File: src/rtl/yags_branch_resolver.sv
// Execute-stage resolver for a YAGS predictor: it checkpoints the GHR, restores it on a mispredict and emits PHT/cache updates.
// Define YAGS_STATS_EN to add the saturating n_branch / n_mispredict counters.
module yags_branch_resolver #(
    parameter int GHR_SIZE = 10,
    parameter int PC_SIZE  = 10,
    parameter int DEPTH    = 4,
    parameter int CNT_W    = 32
) (
    input  logic                clk,
    input  logic                rst,
    input  logic                f_branch,
    input  logic                f_pred,
    output logic [GHR_SIZE-1:0] ghr,
    output logic                full,
    input  logic                ex_valid,
    input  logic                ex_actual,
    input  logic [PC_SIZE-1:0]  ex_pc,
    input  logic                ex_choice,
    input  logic                ex_arr_hit,
    input  logic                ex_arr_pred,
    output logic                flush,
    output logic                redirect_taken,
    output logic                pht_we,
    output logic [PC_SIZE-1:0]  pht_idx,
    output logic                pht_taken,
    output logic                tc_we,
    output logic                nc_we,
    output logic [GHR_SIZE-1:0] c_idx,
    output logic                c_taken,
`ifdef YAGS_STATS_EN
    output logic [CNT_W-1:0]    n_branch,
    output logic [CNT_W-1:0]    n_mispredict,
`endif
    output logic                underflow
);

    localparam int PTR_W = (DEPTH > 1) ? $clog2(DEPTH) : 1;

    logic [GHR_SIZE-1:0] cp_mem [DEPTH];
    logic [PTR_W-1:0]    wr_ptr, rd_ptr;
    logic [PTR_W:0]      count;

    logic                pop_ok, push_ok, mispredict, final_pred;
    logic [GHR_SIZE-1:0] cp;

    assign full       = (count == (PTR_W + 1)'(DEPTH));
    assign pop_ok     = ex_valid && (count != '0);
    assign cp         = cp_mem[rd_ptr];
    assign final_pred = ex_arr_hit ? ex_arr_pred : ex_choice;
    assign mispredict = pop_ok && (ex_actual != final_pred);
    // A push while full is only accepted when a pop frees the slot in the same cycle.
    assign push_ok    = f_branch && !mispredict && (!full || pop_ok);

    // NOTE: checkpoint storage has no reset; the pointers and count alone decide which entries are live.
    always_ff @(posedge clk) begin
        if (push_ok) cp_mem[wr_ptr] <= ghr;
    end

    always_ff @(posedge clk or negedge rst) begin
        if (!rst) begin
            wr_ptr         <= '0;
            rd_ptr         <= '0;
            count          <= '0;
            ghr            <= '0;
            flush          <= 1'b0;
            redirect_taken <= 1'b0;
            pht_we         <= 1'b0;
            pht_idx        <= '0;
            pht_taken      <= 1'b0;
            tc_we          <= 1'b0;
            nc_we          <= 1'b0;
            c_idx          <= '0;
            c_taken        <= 1'b0;
            underflow      <= 1'b0;
        end else begin
            flush  <= mispredict;
            pht_we <= pop_ok && !((ex_choice != ex_actual) && ex_arr_hit && (ex_arr_pred == ex_actual));
            tc_we  <= pop_ok && !ex_choice && (ex_arr_hit || ex_actual);
            nc_we  <= pop_ok && ex_choice && (ex_arr_hit || !ex_actual);
            if (ex_valid && (count == '0)) underflow <= 1'b1;

            if (pop_ok) begin
                pht_idx   <= ex_pc;
                pht_taken <= ex_actual;
                c_idx     <= ex_pc ^ cp;
                c_taken   <= ex_actual;
            end

            if (mispredict) begin
                // Every younger checkpoint is wrong-path, so the queue simply restarts empty.
                redirect_taken <= ex_actual;
                ghr            <= {cp[GHR_SIZE-2:0], ex_actual};
                wr_ptr         <= '0;
                rd_ptr         <= '0;
                count          <= '0;
            end else begin
                if (push_ok) begin
                    ghr    <= {ghr[GHR_SIZE-2:0], f_pred};
                    wr_ptr <= wr_ptr + PTR_W'(1);
                end
                if (pop_ok) rd_ptr <= rd_ptr + PTR_W'(1);
                count <= count + (PTR_W + 1)'(push_ok) - (PTR_W + 1)'(pop_ok);
            end
        end
    end

`ifdef YAGS_STATS_EN
    always_ff @(posedge clk or negedge rst) begin
        if (!rst) begin
            n_branch     <= '0;
            n_mispredict <= '0;
        end else begin
            if (pop_ok && (n_branch != '1))         n_branch     <= n_branch + CNT_W'(1);
            if (mispredict && (n_mispredict != '1)) n_mispredict <= n_mispredict + CNT_W'(1);
        end
    end
`endif

endmodule

File: config.mk
export PLATFORM = ihp-sg13g2
export DESIGN_NAME = yags_branch_resolver
export DESIGN_NICKNAME = d
export VERILOG_FILES = /design/src/rtl/yags_branch_resolver.sv
export SDC_FILE = /design/constraint.sdc
export NUM_CORES = 1
export LEC_CHECK = 0
export BUFFER_PORTS_ARGS = -buffer_cell sg13g2_buf_1
export CAP_MARGIN = 20
export CORE_MARGIN = 20
export CORE_UTILIZATION = 51
export DETAILED_ROUTE_END_ITERATION = 10
export GPL_TIMING_DRIVEN = 0
export MAX_ROUTING_LAYER = Metal4
export PLACE_DENSITY = 0.77
export SKIP_LAST_GASP = 1
export SLEW_MARGIN = 20
export SYNTH_ARGS = -nofsm -noshare
export SYNTH_HDL_FRONTEND = slang
export SYNTH_SLANG_ARGS = --single-unit
File: constraint.sdc
create_clock -name clk -period 1.15 [get_ports clk]
set_input_delay 0.23 -clock clk [delete_from_list [all_inputs] [get_ports clk]]
set_output_delay 0.23 -clock clk [all_outputs]
set_load 0.05 [all_outputs]
File: ihp-sg13g2_excerpts/config.mk
# Excerpt of ihp-sg13g2/config.mk
# The design's config.mk overrides what is set with ?=.
export DONT_USE_CELLS += \
sg13g2_lgcp_1 \
sg13g2_sighold \
sg13g2_slgcp_1 \
sg13g2_dfrbp_2
export IO_PLACER_V ?= Metal2
export IO_PLACER_H ?= Metal3
export CORE_MARGIN ?= 17.5
export PLACE_DENSITY ?= 0.65
export MIN_ROUTING_LAYER    ?= Metal2
export MAX_ROUTING_LAYER    ?= Metal5
File: ihp-sg13g2_excerpts/tech.lef
# Excerpt of ihp-sg13g2/lef/sg13g2_tech.lef
LAYER Metal1
  TYPE ROUTING ;
  DIRECTION HORIZONTAL ;
  PITCH 0.42 ;
  WIDTH 0.16 ;
END Metal1
LAYER Metal2
  TYPE ROUTING ;
  DIRECTION VERTICAL ;
  PITCH 0.48 ;
  WIDTH 0.20 ;
END Metal2
LAYER Metal3
  TYPE ROUTING ;
  DIRECTION HORIZONTAL ;
  PITCH 0.42 ;
  WIDTH 0.20 ;
END Metal3
LAYER Metal4
  TYPE ROUTING ;
  DIRECTION VERTICAL ;
  PITCH 0.48 ;
  WIDTH 0.20 ;
END Metal4
LAYER Metal5
  TYPE ROUTING ;
  DIRECTION HORIZONTAL ;
  PITCH 0.42 ;
  WIDTH 0.20 ;
END Metal5
# Excerpt of ihp-sg13g2/lef/sg13g2_stdcell.lef
SITE CoreSite
  CLASS CORE ;
  SIZE 0.48 BY 3.78 ;
END CoreSite
File: ihp-sg13g2_excerpts/setRC.tcl
# Excerpt of ihp-sg13g2/setRC.tcl
# kohm/um and pF/um, for estimates until the routed wires are extracted.
set_layer_rc -layer Metal2 -resistance 2.53519E-03 -capacitance 1.69121E-04
set_layer_rc -layer Metal3 -resistance 1.54329E-03 -capacitance 1.82832E-04
set_layer_rc -layer Metal4 -resistance 6.31424E-04 -capacitance 1.66454E-04
set_layer_rc -layer Metal5 -resistance 6.84051E-04 -capacitance 8.57431E-05
set_wire_rc -signal -resistance 2.07259E-03 -capacitance 1.73072E-04
set_wire_rc -clock -resistance 2.48603E-03 -capacitance 1.44812E-04
File: ihp-sg13g2_excerpts/cells.lib
/* Parts of the Liberty data used for synthesis and timing (excerpt, values as in the source). It
   holds, for a selection of cell families, the type with the most instances after synthesis (run
   1). Some cells of the worst setup path after layout (run 1) are included. Delay tables are given
   for some arcs of that path. Of an arc's conditions, only those that set its delay on the path are
   kept. The other tables are samples, cut to their first index points. Other cells, attributes and
   tables are omitted. */
/* ihp-sg13g2/lib/sg13g2_stdcell_typ_1p20V_25C.lib */
library (sg13g2_stdcell_typ_1p20V_25C) {
  delay_model : table_lookup;
  capacitive_load_unit (1,pf);
  leakage_power_unit : "1pW";
  time_unit : "1ns";
  voltage_unit : "1V";
  input_threshold_pct_fall : 50;
  input_threshold_pct_rise : 50;
  nom_temperature : 25;
  nom_voltage : 1.2;
  output_threshold_pct_fall : 50;
  output_threshold_pct_rise : 50;
  slew_lower_threshold_pct_fall : 20;
  slew_lower_threshold_pct_rise : 20;
  slew_upper_threshold_pct_fall : 80;
  slew_upper_threshold_pct_rise : 80;
  operating_conditions (sg13g2_stdcell_typ_1p20V_25C) {
    process : 1;
    temperature : 25;
    voltage : 1.2;
  }
  power_lut_template (POWER_7x7ds1) {
    variable_1 : input_transition_time;
    variable_2 : total_output_net_capacitance;
  }
  lu_table_template (TIMING_DELAY_7x7ds1) {
    variable_1 : input_net_transition;
    variable_2 : total_output_net_capacitance;
  }
  power_lut_template (passive_POWER_7x1ds1) {
    variable_1 : input_transition_time;
  }
  cell (sg13g2_dfrbpq_1) {
    area : 48.9888;
    cell_leakage_power : 510.516;
    pin (Q) {
      direction : "output";
      function : "IQ";
      max_capacitance : 0.3;
    }
    pin (CLK) {
      direction : "input";
      capacitance : 0.00276968;
      internal_power () {
        rise_power (passive_POWER_7x1ds1) {
          index_1 ("0.0186, 0.0966, 0.174");
          values ( \
            "0.0110468, 0.0106605, 0.0106869" \
          );
        }
      }
    }
    pin (D) {
      direction : "input";
      capacitance : 0.00141962;
    }
    pin (RESET_B) {
      direction : "input";
      capacitance : 0.00508666;
    }
    ff (IQ,IQN) {
      clear : "RESET_B'";
      clocked_on : "CLK";
      next_state : "D";
    }
  }
  cell (sg13g2_mux2_1) {
    area : 18.144;
    cell_leakage_power : 246.339;
    pin (X) {
      direction : "output";
      function : "(!S*A0)+(S*A1)";
      max_capacitance : 0.3;
      timing () {
        related_pin : "S";
        timing_sense : negative_unate;
        timing_type : combinational;
        when : "(A0 * !A1)";
        cell_fall (TIMING_DELAY_7x7ds1) {
          index_1 ("0.0186, 0.0966, 0.174, 0.3294, 0.6408, 1.263, 2.5074");
          index_2 ("0.001, 0.0234, 0.039, 0.0648, 0.108, 0.18, 0.3");
          values ( \
            "0.138607, 0.204684, 0.240811, 0.299048, 0.395457, 0.555442, 0.821987", \
            "0.171992, 0.237997, 0.274246, 0.332492, 0.428918, 0.58914, 0.855724", \
            "0.193266, 0.259153, 0.295551, 0.353757, 0.450214, 0.610351, 0.876965", \
            "0.223782, 0.289763, 0.326061, 0.384371, 0.480781, 0.640974, 0.90745", \
            "0.268417, 0.334422, 0.370815, 0.429111, 0.525507, 0.685743, 0.952196", \
            "0.330238, 0.396961, 0.433315, 0.491585, 0.588106, 0.748273, 1.01484", \
            "0.412935, 0.481315, 0.517845, 0.576458, 0.672935, 0.833431, 1.0999" \
          );
        }
      }
      internal_power () {
        related_pin : "S";
        rise_power (POWER_7x7ds1) {
          index_1 ("0.0186, 0.0966, 0.174");
          index_2 ("0.001, 0.0234");
          values ( \
            "0.00907677, 0.00945737", \
            "0.00898543, 0.00934673", \
            "0.00895423, 0.00924473" \
          );
        }
      }
    }
    pin (A0) {
      direction : "input";
      capacitance : 0.00278055;
    }
    pin (A1) {
      direction : "input";
      capacitance : 0.00288461;
    }
    pin (S) {
      direction : "input";
      capacitance : 0.00505031;
    }
  }
  cell (sg13g2_nand2_1) {
    area : 7.2576;
    cell_leakage_power : 81.2456;
    pin (Y) {
      direction : "output";
      function : "!(A*B)";
      max_capacitance : 0.3;
    }
    pin (A) {
      direction : "input";
      capacitance : 0.00288593;
    }
    pin (B) {
      direction : "input";
      capacitance : 0.00297812;
    }
  }
  cell (sg13g2_o21ai_1) {
    area : 9.072;
    cell_leakage_power : 126.64;
    pin (Y) {
      direction : "output";
      function : "!((A1+A2)*B1)";
      max_capacitance : 0.3;
      timing () {
        related_pin : "A2";
        timing_sense : negative_unate;
        timing_type : combinational;
        cell_rise (TIMING_DELAY_7x7ds1) {
          index_1 ("0.0186, 0.0966, 0.174, 0.3294, 0.6408, 1.263, 2.5074");
          index_2 ("0.001, 0.0234, 0.039, 0.0648, 0.108, 0.18, 0.3");
          values ( \
            "0.0584838, 0.216364, 0.323736, 0.501108, 0.797254, 1.29094, 2.11355", \
            "0.0878974, 0.251992, 0.359716, 0.537206, 0.834034, 1.32767, 2.1505", \
            "0.108542, 0.286795, 0.394957, 0.572486, 0.869307, 1.3633, 2.186", \
            "0.138326, 0.351492, 0.466028, 0.646014, 0.942668, 1.43697, 2.25916", \
            "0.182284, 0.454787, 0.590403, 0.787454, 1.09313, 1.58775, 2.4096", \
            "0.246029, 0.602823, 0.773941, 1.01491, 1.36082, 1.8818, 2.7062", \
            "0.341258, 0.812032, 1.03885, 1.34698, 1.78162, 2.39048, 3.28783" \
          );
        }
      }
    }
    pin (A1) {
      direction : "input";
      capacitance : 0.00337155;
    }
    pin (A2) {
      direction : "input";
      capacitance : 0.0033406;
    }
    pin (B1) {
      direction : "input";
      capacitance : 0.00320963;
    }
  }
  cell (sg13g2_or2_1) {
    area : 9.072;
    pin (X) {
      direction : "output";
      function : "(A+B)";
      max_capacitance : 0.3;
      timing () {
        related_pin : "B";
        timing_sense : positive_unate;
        timing_type : combinational;
        cell_fall (TIMING_DELAY_7x7ds1) {
          index_1 ("0.0186, 0.0966, 0.174, 0.3294, 0.6408, 1.263, 2.5074");
          index_2 ("0.001, 0.0234, 0.039, 0.0648, 0.108, 0.18, 0.3");
          values ( \
            "0.0860163, 0.150795, 0.186651, 0.244755, 0.340859, 0.500857, 0.767174", \
            "0.117977, 0.183621, 0.219802, 0.277703, 0.373874, 0.533891, 0.800031", \
            "0.140645, 0.207804, 0.244218, 0.302437, 0.398807, 0.558768, 0.825166", \
            "0.173712, 0.24389, 0.280525, 0.338969, 0.435678, 0.595908, 0.862273", \
            "0.219241, 0.296161, 0.333912, 0.39195, 0.488291, 0.648049, 0.914875", \
            "0.278542, 0.368128, 0.406942, 0.465618, 0.561354, 0.720658, 0.987016", \
            "0.355177, 0.464747, 0.507278, 0.568846, 0.667107, 0.827075, 1.09223" \
          );
        }
      }
    }
    pin (A) {
      direction : "input";
      capacitance : 0.00246875;
    }
    pin (B) {
      direction : "input";
      capacitance : 0.00229712;
    }
  }
}
# Word level (Yosys, flattened, before mapping)
# Memories as Yosys holds them, arrays and structs flattened.
# Index checks and enable logic that the tools add are counted.
totals:
  reg_bits: 44
  latch_bits: 0
  ram_bits: 40
  mem_bits_ro: 0
  inputBits: 19
  output_inout_bits: 39
  n_memories: 1
memory_table:
  columns: ["name", "words", "width", "rd", "rd_clocked_by_memory_dff", "write_ports", "line_no", "source"]
  rows:
  - ["cp_mem", 4, 10, 1, 0, 1, "39", "logic [GHR_SIZE-1:0] cp_mem [DEPTH];"]
op_classes:
  addsub: 4
  mul: 0
  div_mod_pow: 0
  order_cmp: 0
  n_eq_ne: 4
  n_shift: 0
  n_mux: 10
  n_bitwise: 1
  reduce_logical: 24
ops:
  columns: ["operator", "count"]
  rows:
  - ["$mux W10", 2]
  - ["$logic_and A1 B1 Y1", 12]
  - ["$xor A10 B10 Y10", 1]
  - ["$mux W2", 4]
  - ["$logic_not A1 Y1", 5]
  - ["$add A2 B1 Y2 const B", 2]
  - ["$reduce_bool A2 Y1", 2]
  - ["$add A3 B1 Y3", 1]
  - ["$eq A3 B3 Y1 const B", 1]
  - ["$logic_not A3 Y1", 1]
  - ["$logic_or A1 B1 Y1", 3]
  - ["$mux W1", 3]
  - ["$mux W3", 1]
  - ["$reduce_bool A3 Y1", 1]
  - ["$sub A3 B1 Y3", 1]
  - ["$ne A1 B1 Y1", 2]
  - ["$eq A1 B1 Y1", 1]

# Longest topological paths before layout
# Gate-level depths: netlist (run 1).
logic_depth:
  ltp_word: 9
  ltp_mapped: 7

# Least setup slack after synthesis (run 1)
# No wires, ideal clock.
synth_timing:
  path_kind: "input-to-reg"
  start: "in ex_arr_hit"
  end: "mem cp_mem[1][0]"
  setup_time_ns: 0.124
  arrival_ns: 1.110
  required_ns: 1.026
  setup_slack_ns: -0.085
  stages: 6
  n_path_buf: 1
  path_cell_list: "mux2_1 -> xnor2_1 -> nor2_2 -> nor4_2 -> buf_8 -> mux2_1"
synth_via:
  elab_chain_len: 8
synth_rtl:
  columns: ["item", "line_no", "source"]
  rows:
  - ["start: declaration", "19", "input logic ex_arr_hit,"]
  - ["$mux W1", "49", "assign final_pred = ex_arr_hit ? ex_arr_pred : ex_choice;"]
  - ["$ne A1 B1 Y1", "50", "assign mispredict = pop_ok && (ex_actual != final_pred);"]
  - ["$logic_and A1 B1 Y1", "50", null]
  - ["$logic_not A1 Y1", "52", "assign push_ok = f_branch && !mispredict && (!full || pop_ok);"]
  - ["$logic_and A1 B1 Y1 (2 in a row)", "52", null]
  - ["$mux W1", "56", "if (push_ok) cp_mem[wr_ptr] <= ghr;"]
  - ["$mux W1 (not written as such)", "56", null]
  - ["end: declaration", "39", null]
# Every way passes these cells.

# Worst setup path in the final report (run 1)
layout_timing:
  start: "reg count[0]"
  end: "mem cp_mem[2][4]"
layout_via:
  elab_chain_len: 8
  word_cells_on_any_way: 11
layout_rtl:
  columns: ["item", "line_no", "source"]
  rows:
  - ["start: declaration", "41", "logic [PTR_W:0] count;"]
  - ["start signal: assignment", "102", "count <= count + (PTR_W + 1)'(push_ok) - (PTR_W + 1)'(pop_ok);"]
  - ["$reduce_bool A3 Y1", "47", "assign pop_ok = ex_valid && (count != '0);"]
  - ["$logic_and A1 B1 Y1", "47", null]
  - ["$logic_and A1 B1 Y1", "50", null]
  - ["$logic_not A1 Y1", "52", null]
  - ["$logic_and A1 B1 Y1", "52", null]
  - ["$logic_and A1 B1 Y1 *", "52", null]
  - ["$mux W1 *", "56", null]
  - ["$mux W1 (not written as such) *", "56", null]
# Mark *: on every way between the ends. The rest lies on a longest branch, timed or not.

# The excerpt's cells in the synthesized netlist (run 1)
synth_cell_usage:
  columns: ["cell", "count", "area_um2"]
  rows:
  - ["dfrbpq_1", 84, 4115.1]
  - ["mux2_1", 71, 1288.2]
  - ["o21ai_1", 21, 190.5]
  - ["nand2_1", 16, 116.1]
  - ["or2_1", 1, 9.1]
  - ["types not in the excerpt (25)", 84, 1166.6]
  - ["total", 277, 6885.6]

# Worst setup path after layout (run 1), arc by arc
# With extracted wires. A load is pins plus wire; the timer also models wire resistance, so a delay can differ from the table's value at that load.
layout_launch:
  path_kind: "reg-to-reg"
  launch_clock_arrival_ns: 0.3321
layout_arcs:
  columns: ["cell", "pins", "edges", "input_wire_delay_ns", "input_transition_ns", "load_cap_pF", "cell_delay_ns", "out_arrival_ns"]
  rows:
  - ["dfrbpq_2", "CLK -> Q", "rise -> fall", 0.0000, 0.0353, 0.0192, 0.1996, 0.5317]
  - ["or2_1", "B -> X", "fall -> fall", 0.0003, 0.0422, 0.0071, 0.1134, 0.6454]
  - ["o21ai_1", "A2 -> Y", "fall -> rise", 0.0000, 0.0388, 0.0062, 0.1029, 0.7484]
  - ["buf_4", "A -> X", "rise -> rise", 0.0001, 0.0962, 0.0341, 0.1394, 0.8878]
  - ["nand2b_2", "A_N -> Y", "rise -> rise", 0.0012, 0.0513, 0.0129, 0.1022, 0.9912]
  - ["or3_1", "C -> X", "rise -> rise", 0.0001, 0.0434, 0.0131, 0.1038, 1.0951]
  - ["buf_8", "A -> X", "rise -> rise", 0.0002, 0.0652, 0.0299, 0.0898, 1.1850]
  - ["buf_16", "A -> X", "rise -> rise", 0.0004, 0.0296, 0.0708, 0.0749, 1.2603]
  - ["mux2_1", "S -> X", "rise -> fall", 0.0009, 0.0308, 0.0041, 0.1530, 1.4142]
layout_path_end:
  arrival_ns: 1.4142
  required_ns: 1.3634
  setup_slack_ns: -0.0507

==> summary.txt, run 1 <==
STA
  • Post-route clock period utilization: 104%
  • Worst-Margin Slew: 0.266 ns
  • Worst Skew: 0.00493 ns
  • Final Hold Viols: 0
  • Minimum clock period: 1.20 ns
  • Setup WS post-layout: -0.0507 ns
  • Achievable Freq: approximately 830 MHz
  • Rel. slew slack: 89.4%
  • Final setup viols: 27
  • RSZ-0062 raised after global routing: true
  • Max Transition Viols Final: 0
  • Max-fanout violation count: 1

CTS
  • H-tree levels: 4
  • Worst skew pair latency: 0.33 ns
  • Root buffer cell: buf_4
  • CTS Buf Count: 17
  • TritonCTS clock tree: done
  • CTS Sinks: 84
  • Buffer levels on the longest clock path: 2
  • Worst-path clk slew: 0.04 ns

Logic synthesis
  • Netlist Area Pre-Place: between 0.006 and 0.007 mm^2
  • Sequential cell area fraction in the yosys report: 59.8%
  • FF+latch count, synth: 84
  • Yosys warns: 1
  • Most frequent cell after synthesis: dfrbpq_1
  • Main flop type after synthesis: dfrbpq_1
  • Library cells used by synthesis: 30
  • Top cell type's share of synthesized area: 59.8%
  • Synth top cells by count: dfrbpq_1 (84), mux2_1 (71), o21ai_1 (21)
  • Largest area contributor in the netlist: dfrbpq_1
  • Top cells by area, synth: dfrbpq_1 (60%), mux2_1 (19%), mux4_1 (5.5%)
  • Avg Cell Area, Syn: approximately 25 um^2
  • Synth Instances: 277

Setup path
  • Worst r2r path cells: 8
  • Required @ worst endpoint: 1.36 ns
  • CP Capture Type: flip-flop
  • R2R Setup Slk: -0.05 ns
  • Critical R2R Launch: count[0]
  • Worst EP arrival: between 1 and 1.5 ns
  • Max Fanout on Critical Path: 8
  • Critical path type: reg2reg
  • R2r endpoint: cp_mem[2][4]
  • Startpoint Class: flip-flop

Run status
  • Violated checks: fanout limit, setup timing
  • Status: finished, violations left

Place
  • Final RePlAce weighted congestion: 0.601
  • Cells after DPL: ~400
  • Input/output buffers: 57
  • Area of placed instances: 0.00774 mm^2
  • Detail Placement HPWL: 9450 um

Run
  • Max cap viols: 0

Layout
  • Layout Utilization: 66.3%
  • Share of cells above drive strength 1: about an eighth
  • Ant diodes: 0
  • Final instance area: 0.00870 mm^2
  • Layout area overhead: 26.3%
  • Final std cells w/o fill: 442
  • Final nets: ~450

Detailed routing
  • Detailed-router iteration count before antenna repair: 4
  • Final ANT Viol Nets: 0
  • DRC Markers: 0
  • Routed len/inst: 29.2 um
  • Via count: approximately 2.5k
  • Final WL: 12,900 um
  • Via density: 5.70
  • Iter 0 DRT Violations: 111

Power
  • Cell Pwr Density: 1390 mW/mm^2
  • Max IR drop VDD: between 15 and 20 mV
  • Total power: 0.0121 W
  • P_leak: 346 nW

Floorplanning
  • # Taps: 0
  • # rows: 30
  • Die height: between 150 and 200 um
  • Initial Util: 52.5%
  • Die W: 156 um
  • Ports: between 50 and 60
  • Core Footprint: between 0.01 and 0.015 mm^2
  • Die area: between 0.02 and 0.025 mm^2

Hold path
  • Worst hold path endpoint: pht_idx[2]
  • Hold depth: 2
  • Hold Path Class: in2reg
  • Hold_sp: ex_pc[2]

GRT
  • Total GRT Usage: 10.3%
  • Grt ovf: 0
  • Vias in the first global route: 2,702
  • Initial antenna violation count: 0
  • Largest net degree at the start of global routing: 17
  • First-pass GRT wire length: slightly below 20,000 um
## flip-flops by register name (all words and copies together) (netlist names)
| name | flops |
|---|---|
| underflow | 1 |
| nc_we | 1 |
| rd_ptr | 2 |
| redirect_taken | 1 |
| c_taken | 1 |
| tc_we | 1 |
| c_idx | 10 |
| count | 3 |
| wr_ptr | 2 |
| cp_mem | 40 |
| ghr | 10 |
| pht_idx | 10 |
| flush | 1 |
| pht_we | 1 |
## timing repair
| item | in CTS | in global routing |
|---|---|---|
| pin swaps | 8 | 3 |
| setup endpoints to repair | 78 | 60 |
| hold endpoints to repair | 0 | 0 |
| gates resized for setup | 40 | 14 |
| setup buffers | 15 | 7 |
| hold buffers | 0 | 0 |
## cell families after synthesis
| group | after synthesis | synth area share [%] |
|---|---|---|
| AOI/OAI and AO/OA | 31 | 4.24 |
| other | 1 | 0.105 |
| buffers and inverters | 22 | 3.08 |
| xor gates and xnor gates | 13 | 2.74 |
| DFF | 84 | 59.8 |
| and+or+nand+nor | 45 | 5.82 |
| muxes | 81 | 24.2 |
## cell type report
type / instances / area, um^2
repair buffers: 99 / 1010
fillers: 572 / 4420
clock buffers: 17 / 392
multi-input cells: 170 / 2570
flip-flops and latches: 84 / 4120
plain buffers: 14 / 209
inverters: 6 / 32.7
clock inverters: 12 / 65.3
tie cells: 40 / 290
## routing by layer
layer	track usage (%)	wire length, um	vias to the layer above
Metal2	18.6	6990	1143
Metal3	11.7	5700	33
Metal1	-	-	1343
Metal4	0	207	0
Metal5	-	0	-
## metrics by stage
stage | hold WS [ns] | setup TNS [ns] | setup slack (ns)
2_1_floorplan | 0.277 | -1.89 | -0.0837
3_3_place_gp | 0.270 | -41.25 | -0.459
3_5_place_dp | 0.274 | -41.14 | -0.741
4_1_cts | 0.0915 | -0.681 | -0.0485
5_1_grt | 0.0694 | -2.60 | -0.0894
6_report | 0.105 | -0.657 | -0.0507
## worst max-delay path, cell delays in order, from the launching register on
cell and delay (ns):
dfrbpq_2 0.20, or2_1 0.11, o21ai_1 0.10, buf_4 0.14
nand2b_2 0.10, or3_1 0.10, buf_8 0.09, buf_16 0.07
mux2_1 0.15
## layout by cell type (no fill, tap or decap)
cell	n
buf_16	4
a21o_1	1
or3_1	1
nand2_1	16
buf_4	7
buf_8	28
and2_1	1
nand2b_1	3
nor2b_1	2
xnor2_1	12
xor2_1	1
or2_1	1
mux2_1	71
inv_1	18
nor3_1	2
mux4_1	10
nor4_2	1
nand2b_2	2
and3_1	1
dfrbpq_2	4
dfrbpq_1	80
o21ai_1	21
nor2_2	2
nor2_1	7
a221oi_1	1
buf_1	86
tiehi	40
a21oi_1	7
nor3_2	2
nand3b_1	2
buf_2	5
nand3_1	2
a22oi_1	1
## report_power, final
part,total (W),switching (W),internal (W)
Sequential,0.00626,0.000557,0.00570
Combinational,0.00398,0.00207,0.00191
Clock,0.00186,0.000784,0.00108
## how the worst max path moves through the flow
| stage | slack, ns | startpoint | depth (start not counted) | to |
|---|---|---|---|---|
| 2_1_floorplan | -0.08 | ex_arr_hit | 6 | cp_mem[1][0] |
| 3_3_place_gp | -0.46 | rst | 1 | flush |
| 3_5_place_dp | -0.74 | ex_arr_hit | 8 | cp_mem[1][7] |
| 4_1_cts | -0.05 | count[0] | 8 | cp_mem[2][8] |
| 5_1_grt | -0.09 | count[0] | 8 | cp_mem[2][7] |
| 6_report | -0.05 | count[0] | 8 | cp_mem[2][4] |
(Power assumes the default switching activity.)
==> run 2: changes to the inputs <==
- CORE_MARGIN: 20 -> default
==> run 2 against run 1 <==
The run still ends with fanout limit, setup timing unresolved. Total power up 1.0%. Hold slack worse by 0.0036 ns. Clock power is essentially flat. Combinational power increased by 3%. Register-to-register slack got worse by 0.03 ns. Critical path type unchanged. Largest power group unchanged.
==> summary.txt, run 2 (synthesized netlist as in run 1, its figures left out) <==
Run status
  • Status: finished, violations left
  • Violated checks: fanout limit, setup timing

CTS
  • Hold_buf cts: 0
  • Worst-path clk slew: 0.03 ns
  • CTS Buf Count: 17
  • H-tree levels: 4
  • Worst skew pair latency: about 0.34 ns
  • Root buffer cell: buf_4
  • CTS Sinks: 84
  • TritonCTS clock tree: done
  • Buffer levels on the longest clock path: 2

Detailed routing
  • Iter 0 DRT Violations: 168
  • Detailed-router iteration count before antenna repair: 4
  • Final ANT Viol Nets: 0
  • Metal2 WL: 7390 um
  • Via density: 5.90
  • Top sig layer: Metal4
  • Metal4 wire len: 223 um
  • Via count: about 2.6k
  • Final WL: 13,400 um
  • DRC Markers: 0
  • Routed len/inst: 30.0 um
  • Metal3 wire len: 5800 um

Floorplanning
  • Die height: around 150 um
  • # Taps: 0
  • Die area: between 0.02 and 0.025 mm^2
  • Core Footprint: 0.0131 mm^2
  • Ports: between 50 and 60
  • Die W: about 150 um
  • # rows: 30
  • Initial Util: a little over half

Setup path
  • Worst EP arrival: 1.45 ns
  • Worst r2r path cells: 8
  • Max Fanout on Critical Path: 5
  • Critical path type: reg2reg
  • Startpoint Class: flip-flop
  • Required @ worst endpoint: roughly 1.4 ns
  • CP Capture Type: flip-flop

Layout
  • Most frequent cells in the layout: buf_1 (88), dfrbpq_1 (80), mux2_1 (71)
  • Final nets: 456
  • Share of cells above drive strength 1: 13.2%
  • Layout area overhead: 28.5%
  • Max reg flops: 40
  • Top reg by flops: cp_mem
  • Final instance area: 0.00885 mm^2
  • Commonest non-fill, non-tap cell in the layout: buf_1
  • Ant diodes: 0
  • Layout Utilization: 67.4%

Hold path
  • Hold Path Class: in2reg
  • Hold depth: 2

STA
  • RSZ-0062 raised after global routing: true
  • Post-route clock period utilization: 107%
  • Setup WS post-layout: -0.0789 ns
  • Rel. slew slack: 89.0%
  • Max Transition Viols Final: 0
  • Final setup viols: 49
  • Minimum clock period: around 1.2 ns
  • Worst-Margin Slew: between 0.2 and 0.3 ns
  • Final Hold Viols: 0
  • Worst Skew: ~0.004 ns
  • Achievable Freq: 814 MHz
  • Max-fanout violation count: 1
  • Setup TNS: -2.10 ns

Power
  • Cell Pwr Density: 1380 mW/mm^2
  • P_leak: around 340 nW
  • Max IR drop VDD: roughly 20 mV

Run
  • Max cap viols: 0

GRT
  • Largest net degree at the start of global routing: 17
  • Grt ovf: 0
  • Vias in the first global route: between 2k and 3k
  • Initial antenna violation count: 0
  • First-pass GRT wire length: 20,000 um
  • Total GRT Usage: 11.4%

Place
  • Final RePlAce weighted congestion: 0.610
  • Input/output buffers: 57
  • Area of placed instances: about 0.0077 mm^2
  • Detail Placement HPWL: ~9300 um
run 2: worst paths after layout:
| path | from | end | slack [ns] |
|---|---|---|---|
| min in group asynchronous | rst | pht_idx[4] | 0.31 |
| worst min-delay path | ex_pc[2] | pht_idx[2] | 0.10 |
| worst max-delay path | count[0] | ghr[3] | -0.08 |
| worst min register to register | c_idx[1] | c_idx[1] | 0.29 |
| worst max register to register | count[0] | ghr[3] | -0.08 |
| max in group asynchronous | rst | underflow | 0.22 |
run 2: power by group:
group,switching [W],internal (W)
Sequential,0.000578,0.00570
Combinational,0.00212,0.00197
Clock,0.000774,0.00108
Total,0.00347,0.00875
run 2: routing by layer:
layer,vias up,global-route usage (%)
Metal5,-,-
Metal2,1230,21.3
Metal3,56,12.5
Metal1,1351,-
Metal4,0,0.0203
run 2: cell type report:
class / count / area (um^2)
timing repair buffer: 104 / 1120
buffer: 14 / 247
multi-input combinational: 170 / 2580
sequential: 84 / 4120
inverter: 6 / 32.7
tie: 40 / 290
clock inverter: 12 / 65.3
clock buffer: 17 / 392
fill: 578 / 4270
run 2: what timing repair did:
item                       CTS  global route
pin swaps                    7             5
setup endpoints to repair   80            68
gates resized for setup     43            23
setup buffers               15            13
run 2: through the flow:
step	total power [W]	hold slack, ns	instances	setup WS, ns
after floorplan	0.00896	0.277	316	-0.0837
after global placement	0.00975	0.270	373	-0.472
after detailed placement	0.00994	0.277	392	-0.730
after CTS	0.0121	0.0836	435	-0.0623
after global routing	0.0128	0.0824	447	-0.165
final	0.0122	0.102	447	-0.0789
run 2: critical path, stage by stage (launching register included):
cell and delay (ns):
dfrbpq_2 0.20, or2_1 0.13, o21ai_1 0.11, buf_4 0.14, buf_1 0.09, buf_8 0.08, buf_2 0.09, mux2_1 0.16
mux2_1 0.11
==> run 3: changes to the inputs <==
- PLACE_DENSITY: 0.77 -> default
- PLACE_DENSITY_LB_ADDON: default -> 0.15
==> run 3 against run 2 <==
Clock skew fell by 0.00065 ns. Cell count is 0.89% lower. Die area stayed put. Critical path type unchanged. Total power fell by 0.48%. Hold slack improved by 0.0055 ns. First-iteration DRC count decreased by 11%. Clock-buffer cell count did not move. Global-route usage shrank 0.14 points. Setup slack improved by 0.0050 ns. The flow still finishes with violations (fanout limit, setup timing). Sequential share of layout area rose by 0.33 points.
==> summary.txt, run 3 (synthesized netlist as in run 1, its figures left out) <==
Setup path
  • Critical path, cell by cell: or2_1, o21ai_1, buf_2, buf_1, nor4_2, buf_8, buf_16, mux2_1
  • Crit-path leading delay family: buffers and inverters
  • CP Buf/Inv Count: 4
  • Required @ worst endpoint: 1.36 ns
  • Max Fanout on Critical Path: 8
  • Critical path type: reg2reg
  • R2R Setup Slk: -0.07 ns
  • Worst EP arrival: 1.44 ns
  • Crit path largest cell delay: 0.20 ns
  • CP Capture Type: flip-flop
  • Startpoint Class: flip-flop
  • Slowest cell on crit path: dfrbpq_2

Hold path
  • Hold Path Class: in2reg

STA
  • Post-route clock period utilization: 106%
  • WHS: 0.107 ns
  • RSZ-0062 raised after global routing: true
  • Achievable Freq: 817 MHz
  • Max-fanout violation count: 1
  • Worst-Margin Slew: 0.251 ns
  • Worst Skew: 0.00336 ns
  • Setup TNS: -2.19 ns
  • Rel. slew slack: between 80% and 90%
  • Minimum clock period: 1.22 ns
  • Final Hold Viols: 0
  • Max Transition Viols Final: 0
  • Final setup viols: 47
  • Setup WS post-layout: -0.0739 ns

Floorplanning
  • Core Footprint: around 0.013 mm^2
  • # rows: 30
  • Die area: about 0.023 mm^2
  • # Taps: 0
  • Die W: roughly 150 um
  • Ports: just under 60
  • Die height: between 150 and 200 um
  • Initial Util: 52.5%

Power
  • Cell Pwr Density: 1380 mW/mm^2
  • P_leak: 343 nW
  • Total power: 0.0122 W
  • Max IR drop VDD: 11.7 mV

CTS
  • Hold_buf cts: 0
  • Worst skew pair latency: ~0.33 ns
  • TritonCTS clock tree: done
  • H-tree levels: 4
  • Worst-path clk slew: 0.04 ns
  • CTS Sinks: 84
  • Root buffer cell: buf_4
  • CTS Buf Count: 17
  • Buffer levels on the longest clock path: 2

Layout
  • Most frequent cells in the layout: buf_1 (86), dfrbpq_1 (80), mux2_1 (71)
  • Ant diodes: 0
  • Final nets: 452
  • Top reg by flops: cp_mem
  • Commonest non-fill, non-tap cell in the layout: buf_1
  • Layout area overhead: 27.6%
  • Max reg flops: 40
  • Share of cells above drive strength 1: 13.1%
  • Final instance area: approximately 0.0088 mm^2

GRT
  • Grt ovf: 0
  • GRT busiest layer: Metal2
  • Initial antenna violation count: 0
  • Largest net degree at the start of global routing: 17
  • First-pass GRT wire length: 19,900 um
  • Total GRT Usage: 11.2%
  • Metal3 Use GR: 12.4%
  • GR Layer Usage Metal2: 21.0%
  • Grt Metal4 use: 0%
  • Vias in the first global route: 2,788

Detailed routing
  • Detailed-router iteration count before antenna repair: 4
  • Via count: 2,567
  • Final ANT Viol Nets: 0
  • Final WL: around 13,000 um
  • Routed len/inst: 29.1 um
  • Iter 0 DRT Violations: 150
  • DRC Markers: 0
  • Via density: around 5.8

Run status
  • Status: finished, violations left
  • Violated checks: fanout limit, setup timing

Place
  • Input/output buffers: 57
  • Pre-CTS WS: -0.754 ns
  • Area of placed instances: approximately 0.0077 mm^2
  • Detail Placement HPWL: slightly above 9000 um
  • Final RePlAce weighted congestion: 0.595

Run
  • Max cap viols: 0
run 3: changes by cell type in the layout (fill, tap and decap cells not counted):
cell,change
a21oi_1,-1
a21oi_2,+1
buf_2,+1
buf_1,-2
buf_8,-2
buf_4,-1
run 3: worst paths after layout:
kind	end	startpoint	cells after the start
setup / recovery	cp_mem[1][8]	count[0]	8
setup reg to reg	cp_mem[1][8]	count[0]	8
hold / removal	pht_idx[9]	ex_pc[9]	2
min in group asynchronous	ghr[5]	rst	2
max in group asynchronous	c_idx[8]	rst	3
hold reg to reg	underflow	underflow	1
run 3: per-stage QoR:
| stage | util [%] | cells |
|---|---|---|
| after floorplan | - | 316 |
| after global placement | 57.9 | 373 |
| after detailed placement | 59.0 | 393 |
| after CTS | 65.8 | 439 |
| after global routing | 67.0 | 443 |
| final | 67.0 | 443 |
run 3: metal layers:
| metal | routed length, um | share of wire (%) |
|---|---|---|
| Metal4 | 405 | 3.1 |
| Metal3 | 5670 | 44 |
| Metal2 | 6820 | 53 |
| Metal5 | 0 | 0 |
run 3: area by class of cell:
type,count,area (um^2)
fillers,573,4330
flip-flops and latches,84,4120
multi-input cells,170,2580
repair buffers,100,1090
clock buffers,17,392
tie cells,40,290
plain buffers,14,209
clock inverters,12,65.3
inverters,6,32.7
run 3: worst reg2reg max path: stages, from the launching register on:
cell	delay, ns
dfrbpq_2	0.20
or2_1	0.09
o21ai_1	0.07
buf_2	0.12
buf_1	0.09
nor4_2	0.18
buf_8	0.12
buf_16	0.08
mux2_1	0.16
run 3: timing repair:
item / in CTS / in global routing
setup endpoints to repair: 79 / 68
pin swaps: 8 / 7
hold endpoints to repair: 0 / 0
setup buffers: 19 / 5
resized for setup: 49 / 18
run 3: power by group:
| group | internal (W) | total [W] | switching, W |
|---|---|---|---|
| Combinational | 0.00196 | 0.00407 | 0.00211 |
| Clock | 0.00108 | 0.00185 | 0.000769 |
| Sequential | 0.00570 | 0.00624 | 0.000540 |
| Total | 0.00874 | 0.0122 | 0.00342 |
